$ cat config.mk
export PLATFORM = ihp-sg13g2
export DESIGN_NAME = uart_time_rx
export DESIGN_NICKNAME = d
export VERILOG_FILES = /design/src/rtl/ds1302_pkg.sv /design/src/rtl/uart_rx_byte.sv /design/src/rtl/uart_time_rx.sv
export SDC_FILE = /design/constraint.sdc
export NUM_CORES = 1
export LEC_CHECK = 0
export BUFFER_PORTS_ARGS = -buffer_cell sg13g2_buf_2
export CAP_MARGIN = 20
export CORE_MARGIN = 22
export CORE_UTILIZATION = 63
export CTS_CLUSTER_DIAMETER = 40
export DETAILED_ROUTE_END_ITERATION = 12
export PLACE_DENSITY = 0.87
export SETUP_SLACK_MARGIN = 0.1
export SYNTH_ARGS = -nofsm -noshare
export SYNTH_HDL_FRONTEND = slang
export SYNTH_SLANG_ARGS = --single-unit
$ cat constraint.sdc
create_clock -name sys_clk -period 3.8 [get_ports sys_clk]
set_input_delay 0.57 -clock sys_clk [delete_from_list [all_inputs] [get_ports sys_clk]]
set_output_delay 0.57 -clock sys_clk [all_outputs]
set_load 0.01 [all_outputs]
$ cat src/rtl/ds1302_pkg.sv
// Shared DS1302 definitions: BCD field offsets, time-set frame layout and parser states.
// UART_FRAME_CHECKSUM_EN adds the trailing checksum byte and the CHECK parser state.
package ds1302_pkg;

    localparam int SEC_MSB   = 55;
    localparam int SEC_LSB   = 48;
    localparam int MIN_MSB   = 47;
    localparam int MIN_LSB   = 40;
    localparam int HOUR_MSB  = 39;
    localparam int HOUR_LSB  = 32;
    localparam int DATE_MSB  = 31;
    localparam int DATE_LSB  = 24;
    localparam int MONTH_MSB = 23;
    localparam int MONTH_LSB = 16;
    localparam int DAY_MSB   = 15;
    localparam int DAY_LSB   = 8;
    localparam int YEAR_MSB  = 7;
    localparam int YEAR_LSB  = 0;

    localparam logic [7:0] HEADER_DEFAULT = 8'h55;
    localparam int         PAYLOAD_LEN    = 7;
`ifdef UART_FRAME_CHECKSUM_EN
    localparam int         FRAME_LEN      = PAYLOAD_LEN + 2;
`else
    localparam int         FRAME_LEN      = PAYLOAD_LEN + 1;
`endif

    typedef enum logic [1:0] {
        WAIT_HDR,
`ifdef UART_FRAME_CHECKSUM_EN
        CHECK,
`endif
        PAYLOAD
    } parser_state_t;

    function automatic logic is_bcd(input logic [7:0] b);
        return (b[7:4] <= 4'd9) && (b[3:0] <= 4'd9);
    endfunction

endpackage

$ cat src/rtl/uart_rx_byte.sv
// 8N1 byte receiver: two-flop synchroniser, falling-edge start detection, mid-bit sampling.
module uart_rx_byte #(
    parameter int BAUD_DIV = 434
) (
    input  logic       clk,
    input  logic       rst,
    input  logic       rx,
    output logic [7:0] byte_data,
    output logic       byte_vld,
    output logic       stop_err
);
    localparam int            CW      = $clog2(BAUD_DIV);
    localparam logic [CW-1:0] HALF_M1 = CW'(BAUD_DIV / 2 - 1);
    localparam logic [CW-1:0] FULL_M1 = CW'(BAUD_DIV - 1);

    typedef enum logic [1:0] {RX_IDLE, RX_START, RX_DATA, RX_STOP} rx_state_t;

    rx_state_t     state, state_nxt;
    logic [1:0]    sync;
    logic          rx_s, rx_prev;
    logic [CW-1:0] cnt;
    logic          cnt_clr;
    logic [2:0]    bit_idx;
    logic [7:0]    shift;

    assign rx_s      = sync[1];
    assign byte_data = shift;

    // Synchroniser and edge detector preset high so reset never looks like a start bit.
    always_ff @(posedge clk) begin
        if (rst) begin
            sync    <= 2'b11;
            rx_prev <= 1'b1;
        end else begin
            sync    <= {sync[0], rx};
            rx_prev <= sync[1];
        end
    end

    always_ff @(posedge clk) begin
        if (rst) state <= RX_IDLE;
        else     state <= state_nxt;
    end

    // A low stop bit leaves the line low; re-arming needs a fresh falling edge.
    always_comb begin
        state_nxt = state;
        cnt_clr   = 1'b0;
        byte_vld  = 1'b0;
        stop_err  = 1'b0;
        case (state)
            RX_IDLE: begin
                if (rx_prev && !rx_s) begin
                    state_nxt = RX_START;
                    cnt_clr   = 1'b1;
                end
            end
            RX_START: begin
                if (cnt == HALF_M1) begin
                    cnt_clr   = 1'b1;
                    state_nxt = rx_s ? RX_IDLE : RX_DATA;
                end
            end
            RX_DATA: begin
                if (cnt == FULL_M1) begin
                    cnt_clr = 1'b1;
                    if (bit_idx == 3'd7) state_nxt = RX_STOP;
                end
            end
            RX_STOP: begin
                if (cnt == FULL_M1) begin
                    state_nxt = RX_IDLE;
                    byte_vld  = rx_s;
                    stop_err  = !rx_s;
                end
            end
            default: state_nxt = RX_IDLE;
        endcase
    end

    always_ff @(posedge clk) begin
        if (rst) begin
            cnt     <= '0;
            bit_idx <= '0;
            shift   <= '0;
        end else begin
            if (cnt_clr)             cnt <= '0;
            else if (cnt != FULL_M1) cnt <= cnt + CW'(1);
            if (state == RX_START) begin
                bit_idx <= '0;
            end else if (state == RX_DATA && cnt == FULL_M1) begin
                bit_idx <= bit_idx + 3'd1;
                shift   <= {rx_s, shift[7:1]};
            end
        end
    end

endmodule

$ cat src/rtl/uart_time_rx.sv
// Time-set frame receiver: parses HEADER + 7 BCD bytes into a 56-bit word with a valid/ack handshake.
// UART_FRAME_CHECKSUM_EN appends a mod-256 checksum byte that must match before commit.
module uart_time_rx #(
    parameter int         CLK_FREQ    = 50_000_000,
    parameter int         BAUD        = 115200,
    parameter logic [7:0] HEADER      = ds1302_pkg::HEADER_DEFAULT,
    parameter int         TIMEOUT_CYC = 5_000_000
) (
    input  logic        sys_clk,
    input  logic        sys_rst,
    input  logic        uart_rx,
    input  logic        set_ack,
    output logic [55:0] set_time,
    output logic        set_vld,
    output logic        frm_err,
    output logic        ovr_err
);
    import ds1302_pkg::*;

    localparam int            BAUD_DIV = CLK_FREQ / BAUD;
    localparam int            TW       = $clog2(TIMEOUT_CYC + 1);
    localparam logic [TW-1:0] TMO_MAX  = TW'(TIMEOUT_CYC);
    localparam logic [2:0]    LAST_IDX = 3'(PAYLOAD_LEN - 1);
`ifdef UART_FRAME_CHECKSUM_EN
    localparam int            BUF_W    = 56;
`else
    localparam int            BUF_W    = 48;
`endif

    parser_state_t state, state_nxt;
    logic [7:0]    byte_data;
    logic          byte_vld, stop_err;
    logic [2:0]    pay_idx;
    logic [BUF_W-1:0] pay_buf;
    logic [TW-1:0] tmo_cnt;
    logic          bcd_err, tmo_err, chk_err, commit;
    logic [55:0]   commit_word;

    uart_rx_byte #(.BAUD_DIV(BAUD_DIV)) u_rx (
        .clk      (sys_clk),
        .rst      (sys_rst),
        .rx       (uart_rx),
        .byte_data(byte_data),
        .byte_vld (byte_vld),
        .stop_err (stop_err)
    );

`ifdef UART_FRAME_CHECKSUM_EN
    logic [7:0] chk_sum;
    logic       chk_vld, chk_ok;

    // The checksum compare is registered, costing one extra cycle before commit.
    always_ff @(posedge sys_clk) begin
        if (sys_rst) begin
            chk_sum <= '0;
            chk_vld <= 1'b0;
            chk_ok  <= 1'b0;
        end else begin
            chk_vld <= (state == CHECK) && byte_vld;
            chk_ok  <= (byte_data == chk_sum);
            if (state == WAIT_HDR)                 chk_sum <= HEADER;
            else if (state == PAYLOAD && byte_vld) chk_sum <= chk_sum + byte_data;
        end
    end

    assign commit_word = pay_buf;
`else
    assign commit_word = {pay_buf, byte_data};
`endif

    always_ff @(posedge sys_clk) begin
        if (sys_rst) state <= WAIT_HDR;
        else         state <= state_nxt;
    end

    // A receiver framing error always drops the partial frame so the next header resynchronises.
    always_comb begin
        state_nxt = state;
        bcd_err   = 1'b0;
        tmo_err   = 1'b0;
        chk_err   = 1'b0;
        commit    = 1'b0;
        case (state)
            WAIT_HDR: begin
                if (byte_vld && byte_data == HEADER) state_nxt = PAYLOAD;
            end
            PAYLOAD: begin
                if (byte_vld) begin
                    if (!is_bcd(byte_data)) begin
                        bcd_err   = 1'b1;
                        state_nxt = WAIT_HDR;
                    end else if (pay_idx == LAST_IDX) begin
`ifdef UART_FRAME_CHECKSUM_EN
                        state_nxt = CHECK;
`else
                        commit    = 1'b1;
                        state_nxt = WAIT_HDR;
`endif
                    end
                end else if (tmo_cnt == TMO_MAX) begin
                    tmo_err   = 1'b1;
                    state_nxt = WAIT_HDR;
                end
            end
`ifdef UART_FRAME_CHECKSUM_EN
            CHECK: begin
                if (byte_vld) begin
                    state_nxt = WAIT_HDR;
                end else if (tmo_cnt == TMO_MAX) begin
                    tmo_err   = 1'b1;
                    state_nxt = WAIT_HDR;
                end
            end
`endif
            default: state_nxt = WAIT_HDR;
        endcase
`ifdef UART_FRAME_CHECKSUM_EN
        commit  = chk_vld && chk_ok;
        chk_err = chk_vld && !chk_ok;
`endif
        if (stop_err) state_nxt = WAIT_HDR;
    end

    // An ack in the commit cycle retires the pending word; the new frame is still an overrun.
    always_ff @(posedge sys_clk) begin
        if (sys_rst) begin
            pay_idx  <= '0;
            pay_buf  <= '0;
            tmo_cnt  <= '0;
            set_time <= '0;
            set_vld  <= 1'b0;
            frm_err  <= 1'b0;
            ovr_err  <= 1'b0;
        end else begin
            if (state == WAIT_HDR) begin
                pay_idx <= '0;
            end else if (state == PAYLOAD && byte_vld) begin
                pay_idx <= pay_idx + 3'd1;
                pay_buf <= {pay_buf[BUF_W-9:0], byte_data};
            end

            if (state == WAIT_HDR || byte_vld) tmo_cnt <= '0;
            else if (tmo_cnt != TMO_MAX)       tmo_cnt <= tmo_cnt + TW'(1);

            if (set_vld && set_ack) set_vld <= 1'b0;
            else if (commit)        set_vld <= 1'b1;
            if (commit && !set_vld) set_time <= commit_word;

            frm_err <= bcd_err || tmo_err || chk_err || stop_err;
            ovr_err <= commit && set_vld;
        end
    end

endmodule

# [Word level (Yosys, flattened, before mapping)]
# Index checks and enable logic that the tools add are counted.
[totals] register_bits=160 latchBits=0 ram_bits=0 rom_bits=0 in_bits=4 output_inout_bits=59 word_cells=98 n_memories=0
[classes] add_sub_neg=4 mul=0 n_div=0 magnitude_cmp=2 eq_ne=20 shifts=0 mux=31 bitwise_logic=2 reduce_logical=25
[op_table] operator="adder 23 x 1 -> 23 bit (second input constant)" count=1
[op_table] operator="equality test 23 bit (second input constant)" count=1
[op_table] operator="inequality test 23 bit (second input constant)" count=1
[op_table] operator="2-to-1 mux 2 bit" count=11
[op_table] operator="2-to-1 mux 1 bit" count=17
[op_table] operator="OR reduction 2 bit" count=6
[op_table] operator="inequality test 2 x 1 -> 1 bit (second input constant)" count=5
[op_table] operator="adder 9 x 1 -> 9 bit (second input constant)" count=1
[op_table] operator="equality test 9 x 8 -> 1 bit (second input constant)" count=1
[op_table] operator="equality test 9 bit (second input constant)" count=1
[op_table] operator="inequality test 9 bit (second input constant)" count=1
[op_table] operator="equality test 8 x 7 -> 1 bit (second input constant)" count=1
[op_table] operator="less-or-equal comparator 4 bit (second input constant)" count=2
[op_table] operator="logical AND 1 bit" count=8
[op_table] operator="case mux 2 bit (4 select lines)" count=1
[op_table] operator="adder 3 x 1 -> 3 bit (second input constant)" count=2
[op_table] operator="equality test 3 bit (second input constant)" count=2
[op_table] operator="AND reduction 5 bit" count=1
[op_table] operator="equality test 2 x 1 -> 1 bit (second input constant)" count=2
[op_table] operator="equality test 2 bit (second input constant)" count=2
[op_table] operator="zero test 2 bit" count=2
[op_table] operator="inequality test 4 bit (second input constant)" count=1
[op_table] operator="case mux 2 bit (2 select lines)" count=1
[op_table] operator="AND reduction 2 bit" count=2
[op_table] operator="other kinds (7)" count=11

# [Depth between registers and ports, before layout]
# Gate-level depths: netlist of run 1.
[depth] depth_word=7 ltp_mapped=11 depth_no_buf=6

# [Hierarchy]
# Synthesis of run 1 repeated with hierarchy kept, for this count alone.
[hier_totals] cells_unflattened=807 area_unflattened_um2=13682.3
[modules_own_cells] module="uart_time_rx" n_inst=1 cells_per_inst=664 area_each_um2=11301.8 seq_area_each_um2=6564.5
[modules_own_cells] module="uart_rx_byte" n_inst=1 cells_per_inst=143 area_each_um2=2380.5 seq_area_each_um2=1224.7

# [Least setup slack after synthesis of run 1]
# Ideal clock, no wire load.
[synth_path] kind="register to register" startpoint="register u_rx.cnt[1]" endpoint="register set_time[44]" setup_ns=0.126 t_arrival_ns=1.300 required_ns=3.674 slack_ns=2.374 path_stages_with_launch=11 path_buffers=4 synth_period_minus_slack_ns=1.426 path_cell_list="dfrbpq_1 > or2_1 > nor4_2 > nand4_1 > buf_1 > or4_1 > buf_1 > buf_4 > buf_4 > nand2_1 > a21oi_1"
[synth_via] elab_chain_cells=6
[synth_lines] item="start, declared" line_no="uart_rx_byte.sv:21" source="logic [CW-1:0] cnt;"
[synth_lines] item="start signal, assigned" line_no="uart_rx_byte.sv:88" source="else if (cnt != FULL_M1) cnt <= cnt + CW'(1);"
[synth_lines] item="equality test 9 bit" line_no="uart_rx_byte.sv:71" source="if (cnt == FULL_M1) begin"
[synth_lines] item="2-to-1 mux 1 bit" line_no="uart_rx_byte.sv:71"
[synth_lines] item="2-to-1 mux 1 bit" line_no="uart_rx_byte.sv:51" source="case (state)"
[synth_lines] item="2-to-1 mux 1 bit" line_no="uart_time_rx.sv:88" source="if (byte_vld) begin"
[synth_lines] item="2-to-1 mux 1 bit" line_no="uart_time_rx.sv:83" source="case (state)"
[synth_lines] item="logical AND 1 bit" line_no="uart_time_rx.sv:147" source="if (commit && !set_vld) set_time <= commit_word;"
[synth_lines] item="end signal, assigned" line_no="uart_time_rx.sv:147"
[synth_lines] item="end, declared" line_no="uart_time_rx.sv:13" source="output logic [55:0] set_time,"
# No other way between the ends.
# A chain may end at the register's enable or synchronous reset.

# [Worst setup path after layout of run 1]
[layout_path] startpoint="register u_rx.cnt[1]" endpoint="register set_time[37]"
# Same word-level chain as after synthesis.

==> flow_summary_export.csv, run 1 <==
group,metric,value,unit
floorplan,die_h,187,um
layout,layout.nets,1019,
layout,area_growth,24.3,%
floorplan,placementRows,37,
timing,worst_pin_slew,0.501,ns
setup_path,crit_type,"flop to flop",
clock_network,postCtsSetupBuffers,0,
min_path,hold_depth,1,
detailed_routing,wl_metal2,12700,um
setup_path,crit_slowest_cell,"nor4_2",
floorplan,dieArea,0.0350,mm^2
status,outcome,"finished, violations left",
detailed_routing,routed-wl-metal3,9050,um
layout,drive_gt1_frac,0.111,
layout,multiInputGateArea,0.00452,mm^2
detailed_routing,drc,0,
setup_path,slowest_delay,0.37,ns
synthesis,netlist_top_cells_area,"dfrbpq_1 60%, nand2_1 13%, a21oi_1 7.8%",
synthesis,synth_commonest_cells,"228 x nand2_1, 159 x dfrbpq_1, 111 x a21oi_1",
synthesis,synth_flop_cell,"dfrbpq_1",
placement,pre_cts_slack,1.60,ns
placement,dpl.hpwl,15900,um
detailed_routing,wl_per_cell,22.3,um
synthesis,synth-seq-cells,159,
status,violations,"max-fanout violations",
setup_path,crit_buf_inv,4,
setup_path,worst-path-stages,10,
layout,n_antenna_cell,0,
floorplan,coreArea,0.0199,mm^2
detailed_routing,drt_iter0_markers,297,
setup_path,crit_top_cell,"buf_1",
setup_path,r2r_cells,10,
clock_network,cts-root-buf,"buf_8",
setup_path,arrival,2.48,ns
clock_network,cts_made_buffers,49,
layout,fillers,742,
timing,hold_viol_final,0,
power,vdd_drop_max,4.23,mV
power,power_per_cell_area,257,mW/mm^2
timing,max_freq,446,MHz
floorplan,die_w,187,um
timing,fin_tns_setup,0,ns
grt,grt_overflow_total,0,
power,p_leak,353,nW
placement,dp_cells,964,
layout,final_area,0.0160,mm^2
timing,setup_viol,0,
detailed_routing,metal4WireLength,830,um
clock_network,htreeDepth,5,
timing,hold-worst-slack,0.287,ns
detailed_routing,routed_via_density,5.54,
placement,placed_cell_area,0.0145,mm^2
detailed_routing,drt_pass1_iterations,5,
synthesis,yosysMostFrequentCell,"nand2_1",
grt,grt_pass1_vias,5604,
synthesis,synth_top_area_share,0.605,
grt,grt_max_degree,17,
timing,slew_violations,0,
synthesis,synth_cells,739,
layout,finalNonFillerCells,1014,
grt,grt_pass1_wl,36000,um
floorplan,start_util,0.646,
timing,relSlewSlack,0.800,
detailed_routing,drt_wl_total,22600,um
power,total_power,4.12,mW
clock_network,cts_resized,0,
detailed_routing,ant_nets,0,
synthesis,yosysWarnings,1,
setup_path,start_kind,"flop",
clock_network,clock-sinks,159,
synthesis,yosysTopAreaCell,"dfrbpq_1",
floorplan,io_pins,63,
timing,layout_setup_ws,1.56,ns
setup_path,path_cells,"or2_1 -> nor4_2 -> nand4_1 -> nor4_2 -> buf_1 -> buf_1 -> buf_1 -> buf_1 -> nand2_1 -> a21oi_1",
timing,drv_fanout,1,
placement,gp_congestion,0.493,
floorplan,n_tap_cell,0,
clock_network,clkTransAtPathRegs,0.03,ns
detailed_routing,vias,5615,
clock_network,cts_tree,"built",
setup_path,cp_max_fo,8,
synthesis,ys_seq_area_frac,0.605,
setup_path,cp.required,4.04,ns
timing,skew,0.00616,ns
timing,period_minus_slack,2.24,ns
grt,grt_usage,0.0894,
synthesis,syn_avg_cell_area,17.4,um^2
synthesis,synth_cell_types,30,
setup_path,crit_family,"simple AND/OR/NAND/NOR gates",
grt,antenna_found_initial,0,
timing,min_period_over_period,0.591,
placement,io_buffers,62,
layout,register_area,0.00779,mm^2
clock_network,cts_hold_buf,0,
layout,fin_util,0.804,
clock_network,clk_latency,0.37,ns
clock_network,cts_max_path_buffers,3,
job,cap_violations,0,
min_path,min_path_type,"flop to flop",
setup_path,endpoint_kind,"flop",
timing,rsz0062_at_grt,"no",
synthesis,synthesis.area,0.0129,mm^2
## layout make-up
cell class	instances	area share
sequential	159	0.486
multi-input combinational	513	0.282
clock buffer	49	0.0939
tie	159	0.0720
timing repair buffer	118	0.0605
inverter	15	0.00510
clock inverter	1	0.000340
## where the power goes
part | total (mW) | switching, mW | internal, mW
sequential | 2.27 | 0.00253 | 2.27
combinational | 0.0457 | 0.0375 | 0.00816
clock | 1.80 | 0.553 | 1.25
total | 4.12 | 0.593 | 3.52
## registers in the layout (all words and copies together) (netlist names)
name,count
set_vld,1
frm_err,1
u_rx.byte_data,8
pay_buf,48
u_rx.cnt,9
u_rx.bit_idx,3
set_time,56
state,1
u_rx.state,2
u_rx.sync,2
ovr_err,1
u_rx.rx_prev,1
tmo_cnt,23
pay_idx,3
## path summary, 6_finish.rpt
kind / from / to / slack (ns)
min: u_rx.sync[0] / u_rx.sync[1] / 0.29
max reg2reg: u_rx.cnt[1] / set_time[37] / 1.56
min reg2reg: u_rx.sync[0] / u_rx.sync[1] / 0.29
max: u_rx.cnt[1] / set_time[37] / 1.56
## cells by family after synthesis
family / Yosys count / synth area share
simple gates: 352 / 0.218
flops: 159 / 0.605
compound gates: 121 / 0.0865
buf+inv: 66 / 0.0442
xor+xnor: 35 / 0.0394
mux: 5 / 0.00704
other cells: 1 / 0.000563
## routing by layer
layer | vias up | share of wire | GRT usage
Metal1 | 2943 | - | -
Metal4 | 5 | 0.037 | 0.000524
Metal2 | 2507 | 0.56 | 0.246
Metal3 | 160 | 0.40 | 0.125
Metal5 | - | 0.0013 | 0
## cells in the final DEF, fill, tap and decap left out, drive strengths merged
master / count
a21o: 1
a21oi: 111
a221oi: 2
a22oi: 1
and2: 6
and4: 2
buf: 167
dfrbpq: 159
inv: 16
mux2: 5
nand2: 228
nand2b: 12
nand3: 12
nand3b: 2
nand4: 12
nor2: 41
nor2b: 11
nor3: 6
nor4: 10
o21ai: 6
or2: 6
or3: 1
or4: 3
tiehi: 159
xnor2: 18
xor2: 17
Note: power is estimated with default switching activity, not from simulation.
==> inputs of run 2 (changes only) <==
Settings changed: CORE_UTILIZATION 63 to 59, PLACE_DENSITY 0.87 to 0.82.
Clock period 3.8 ns to 2.3 ns, I/O delays scaled along.
==> flow_summary_export.csv, run 2 (synthesis results as in run 1) <==
group,metric,value,unit
timing,fin_tns_setup,0,ns
detailed_routing,drc,0,
grt,grt_pass1_vias,5582,
clock_network,cts_max_path_buffers,3,
grt,grt_pass1_wl,34600,um
clock_network,htreeDepth,5,
power,power_per_cell_area,423,mW/mm^2
layout,reg_top3,"set_time: 56 flops, pay_buf: 48 flops, tmo_cnt: 23 flops",
timing,period_minus_slack,1.79,ns
placement,io_buffers,62,
grt,grt_usage,0.0806,
floorplan,start_util,0.609,
grt,grt_overflow_total,0,
detailed_routing,drt_iter0_markers,234,
layout,final_cell_mix,"228 x nand2_1, 159 x dfrbpq_1, 159 x tiehi",
floorplan,io_pins,63,
timing,setup_viol,0,
power,p_switching,975,uW
timing,hold_viol_final,0,
detailed_routing,wl_per_cell,21.2,um
status,outcome,"finished, violations left",
layout,largest_register_ffs,56,
detailed_routing,drt_wl_total,21600,um
setup_path,cp_max_fo,8,
setup_path,path_cells,"or2_1 -> nor4_2 -> nand4_1 -> nor4_2 -> buf_2 -> buf_4 -> nand2_1 -> a21oi_1",
power,pwr-share-seq,0.552,
power,vdd_drop_max,12.4,mV
detailed_routing,vias,5403,
timing,skew,0.0121,ns
clock_network,clock-sinks,159,
setup_path,crit_top_cell,"nor4_2",
placement,pre_cts_slack,0.523,ns
detailed_routing,routed_via_density,5.30,
power,switching_share,0.143,
layout,final_area,0.0161,mm^2
layout,final_common_cell,"nand2_1",
floorplan,placementRows,38,
timing,hold-worst-slack,0.146,ns
setup_path,crit_buf_inv,2,
setup_path,crit_family,"simple AND/OR/NAND/NOR gates",
timing,relSlewSlack,0.818,
timing,rsz0062_at_grt,"no",
setup_path,endpoint_kind,"flop",
layout,area_growth,24.8,%
clock_network,clk_latency,0.38,ns
clock_network,postCtsSetupBuffers,0,
floorplan,n_tap_cell,0,
setup_path,cp.required,2.54,ns
placement,gp_congestion,0.496,
placement,placed_cell_area,0.0146,mm^2
clock_network,cts-root-buf,"buf_8",
timing,min_period_over_period,0.777,
timing,layout_setup_ws,0.512,ns
setup_path,arrival,2.02,ns
min_path,hold_depth,2,
setup_path,crit_slowest_cell,"nor4_2",
clock_network,clkTransAtPathRegs,0.03,ns
grt,grt_max_degree,17,
setup_path,start_kind,"flop",
setup_path,r2r_cells,8,
layout,drive_gt1_frac,0.117,
floorplan,die_w,192,um
layout,layout.nets,1024,
timing,max_freq,559,MHz
detailed_routing,ant_nets,0,
status,violations,"max-fanout violations",
clock_network,cts_hold_buf,0,
power,p_leak,415,nW
clock_network,cts_resized,0,
clock_network,cts_made_buffers,49,
power,intPower,5.82,mW
setup_path,slowest_delay,0.37,ns
placement,dpl.hpwl,15800,um
setup_path,worst-path-stages,8,
timing,drv_fanout,1,
grt,antenna_found_initial,0,
power,p_comb_frac,0.011,
floorplan,die_h,192,um
floorplan,coreArea,0.0212,mm^2
detailed_routing,drt_pass1_iterations,4,
layout,largest-register,"set_time",
setup_path,crit_type,"flop to flop",
min_path,min_path_type,"primary input to flop",
job,cap_violations,0,
layout,n_antenna_cell,0,
clock_network,cts_tree,"built",
power,p_clk_frac,0.437,
floorplan,dieArea,0.0368,mm^2
timing,slew_violations,0,
timing,worst_pin_slew,0.456,ns
==> run 2: changes by cell type in the layout (fill, tap and decap cells not counted) <==
cell / delta
buf_1: -1
buf_2: +4
buf_4: +2
==> run 2: routing by layer <==
| metal | track usage | wire length [um] |
|---|---|---|
| Metal5 | 0 | 6 |
| Metal4 | 0.000979 | 291 |
| Metal3 | 0.118 | 8950 |
| Metal2 | 0.215 | 12300 |
==> run 2: layout make-up <==
cell class | instances | area, um^2
Sequential cell | 159 | 7790
Inverter | 15 | 81.6
Fill cell | 877 | 5090
Timing Repair Buffer | 123 | 1030
Clock inverter | 1 | 5.44
Tie cell | 159 | 1150
Multi-Input combinational cell | 513 | 4520
Clock buffer | 49 | 1500
==> run 2: power groups by stage <==
stage                     combinational (mW)  clock (mW)  sequential, mW
after detailed placement              0.0680           0            3.78
after floorplan                       0.0553           0            3.78
after global routing                  0.0858        3.12            3.75
after global placement                0.0668           0            3.78
final                                 0.0747        2.97            3.75
after CTS                             0.0686        2.99            3.75
==> run 2: worst paths after layout <==
path                start            to  slack, ns
max           u_rx.cnt[1]  set_time[11]       0.51
min               uart_rx  u_rx.sync[0]       0.15
max reg2reg   u_rx.cnt[1]  set_time[11]       0.51
min reg2reg  set_time[46]  set_time[46]       0.29
==> run 2: through the flow <==
stage                     instances   util  total power, mW
final                          1019  0.760             6.80
after global routing           1019  0.760             6.96
after CTS                      1019  0.760             6.81
after detailed placement        969  0.688             3.85
after global placement          969  0.688             3.85
after floorplan                 897      -             3.84
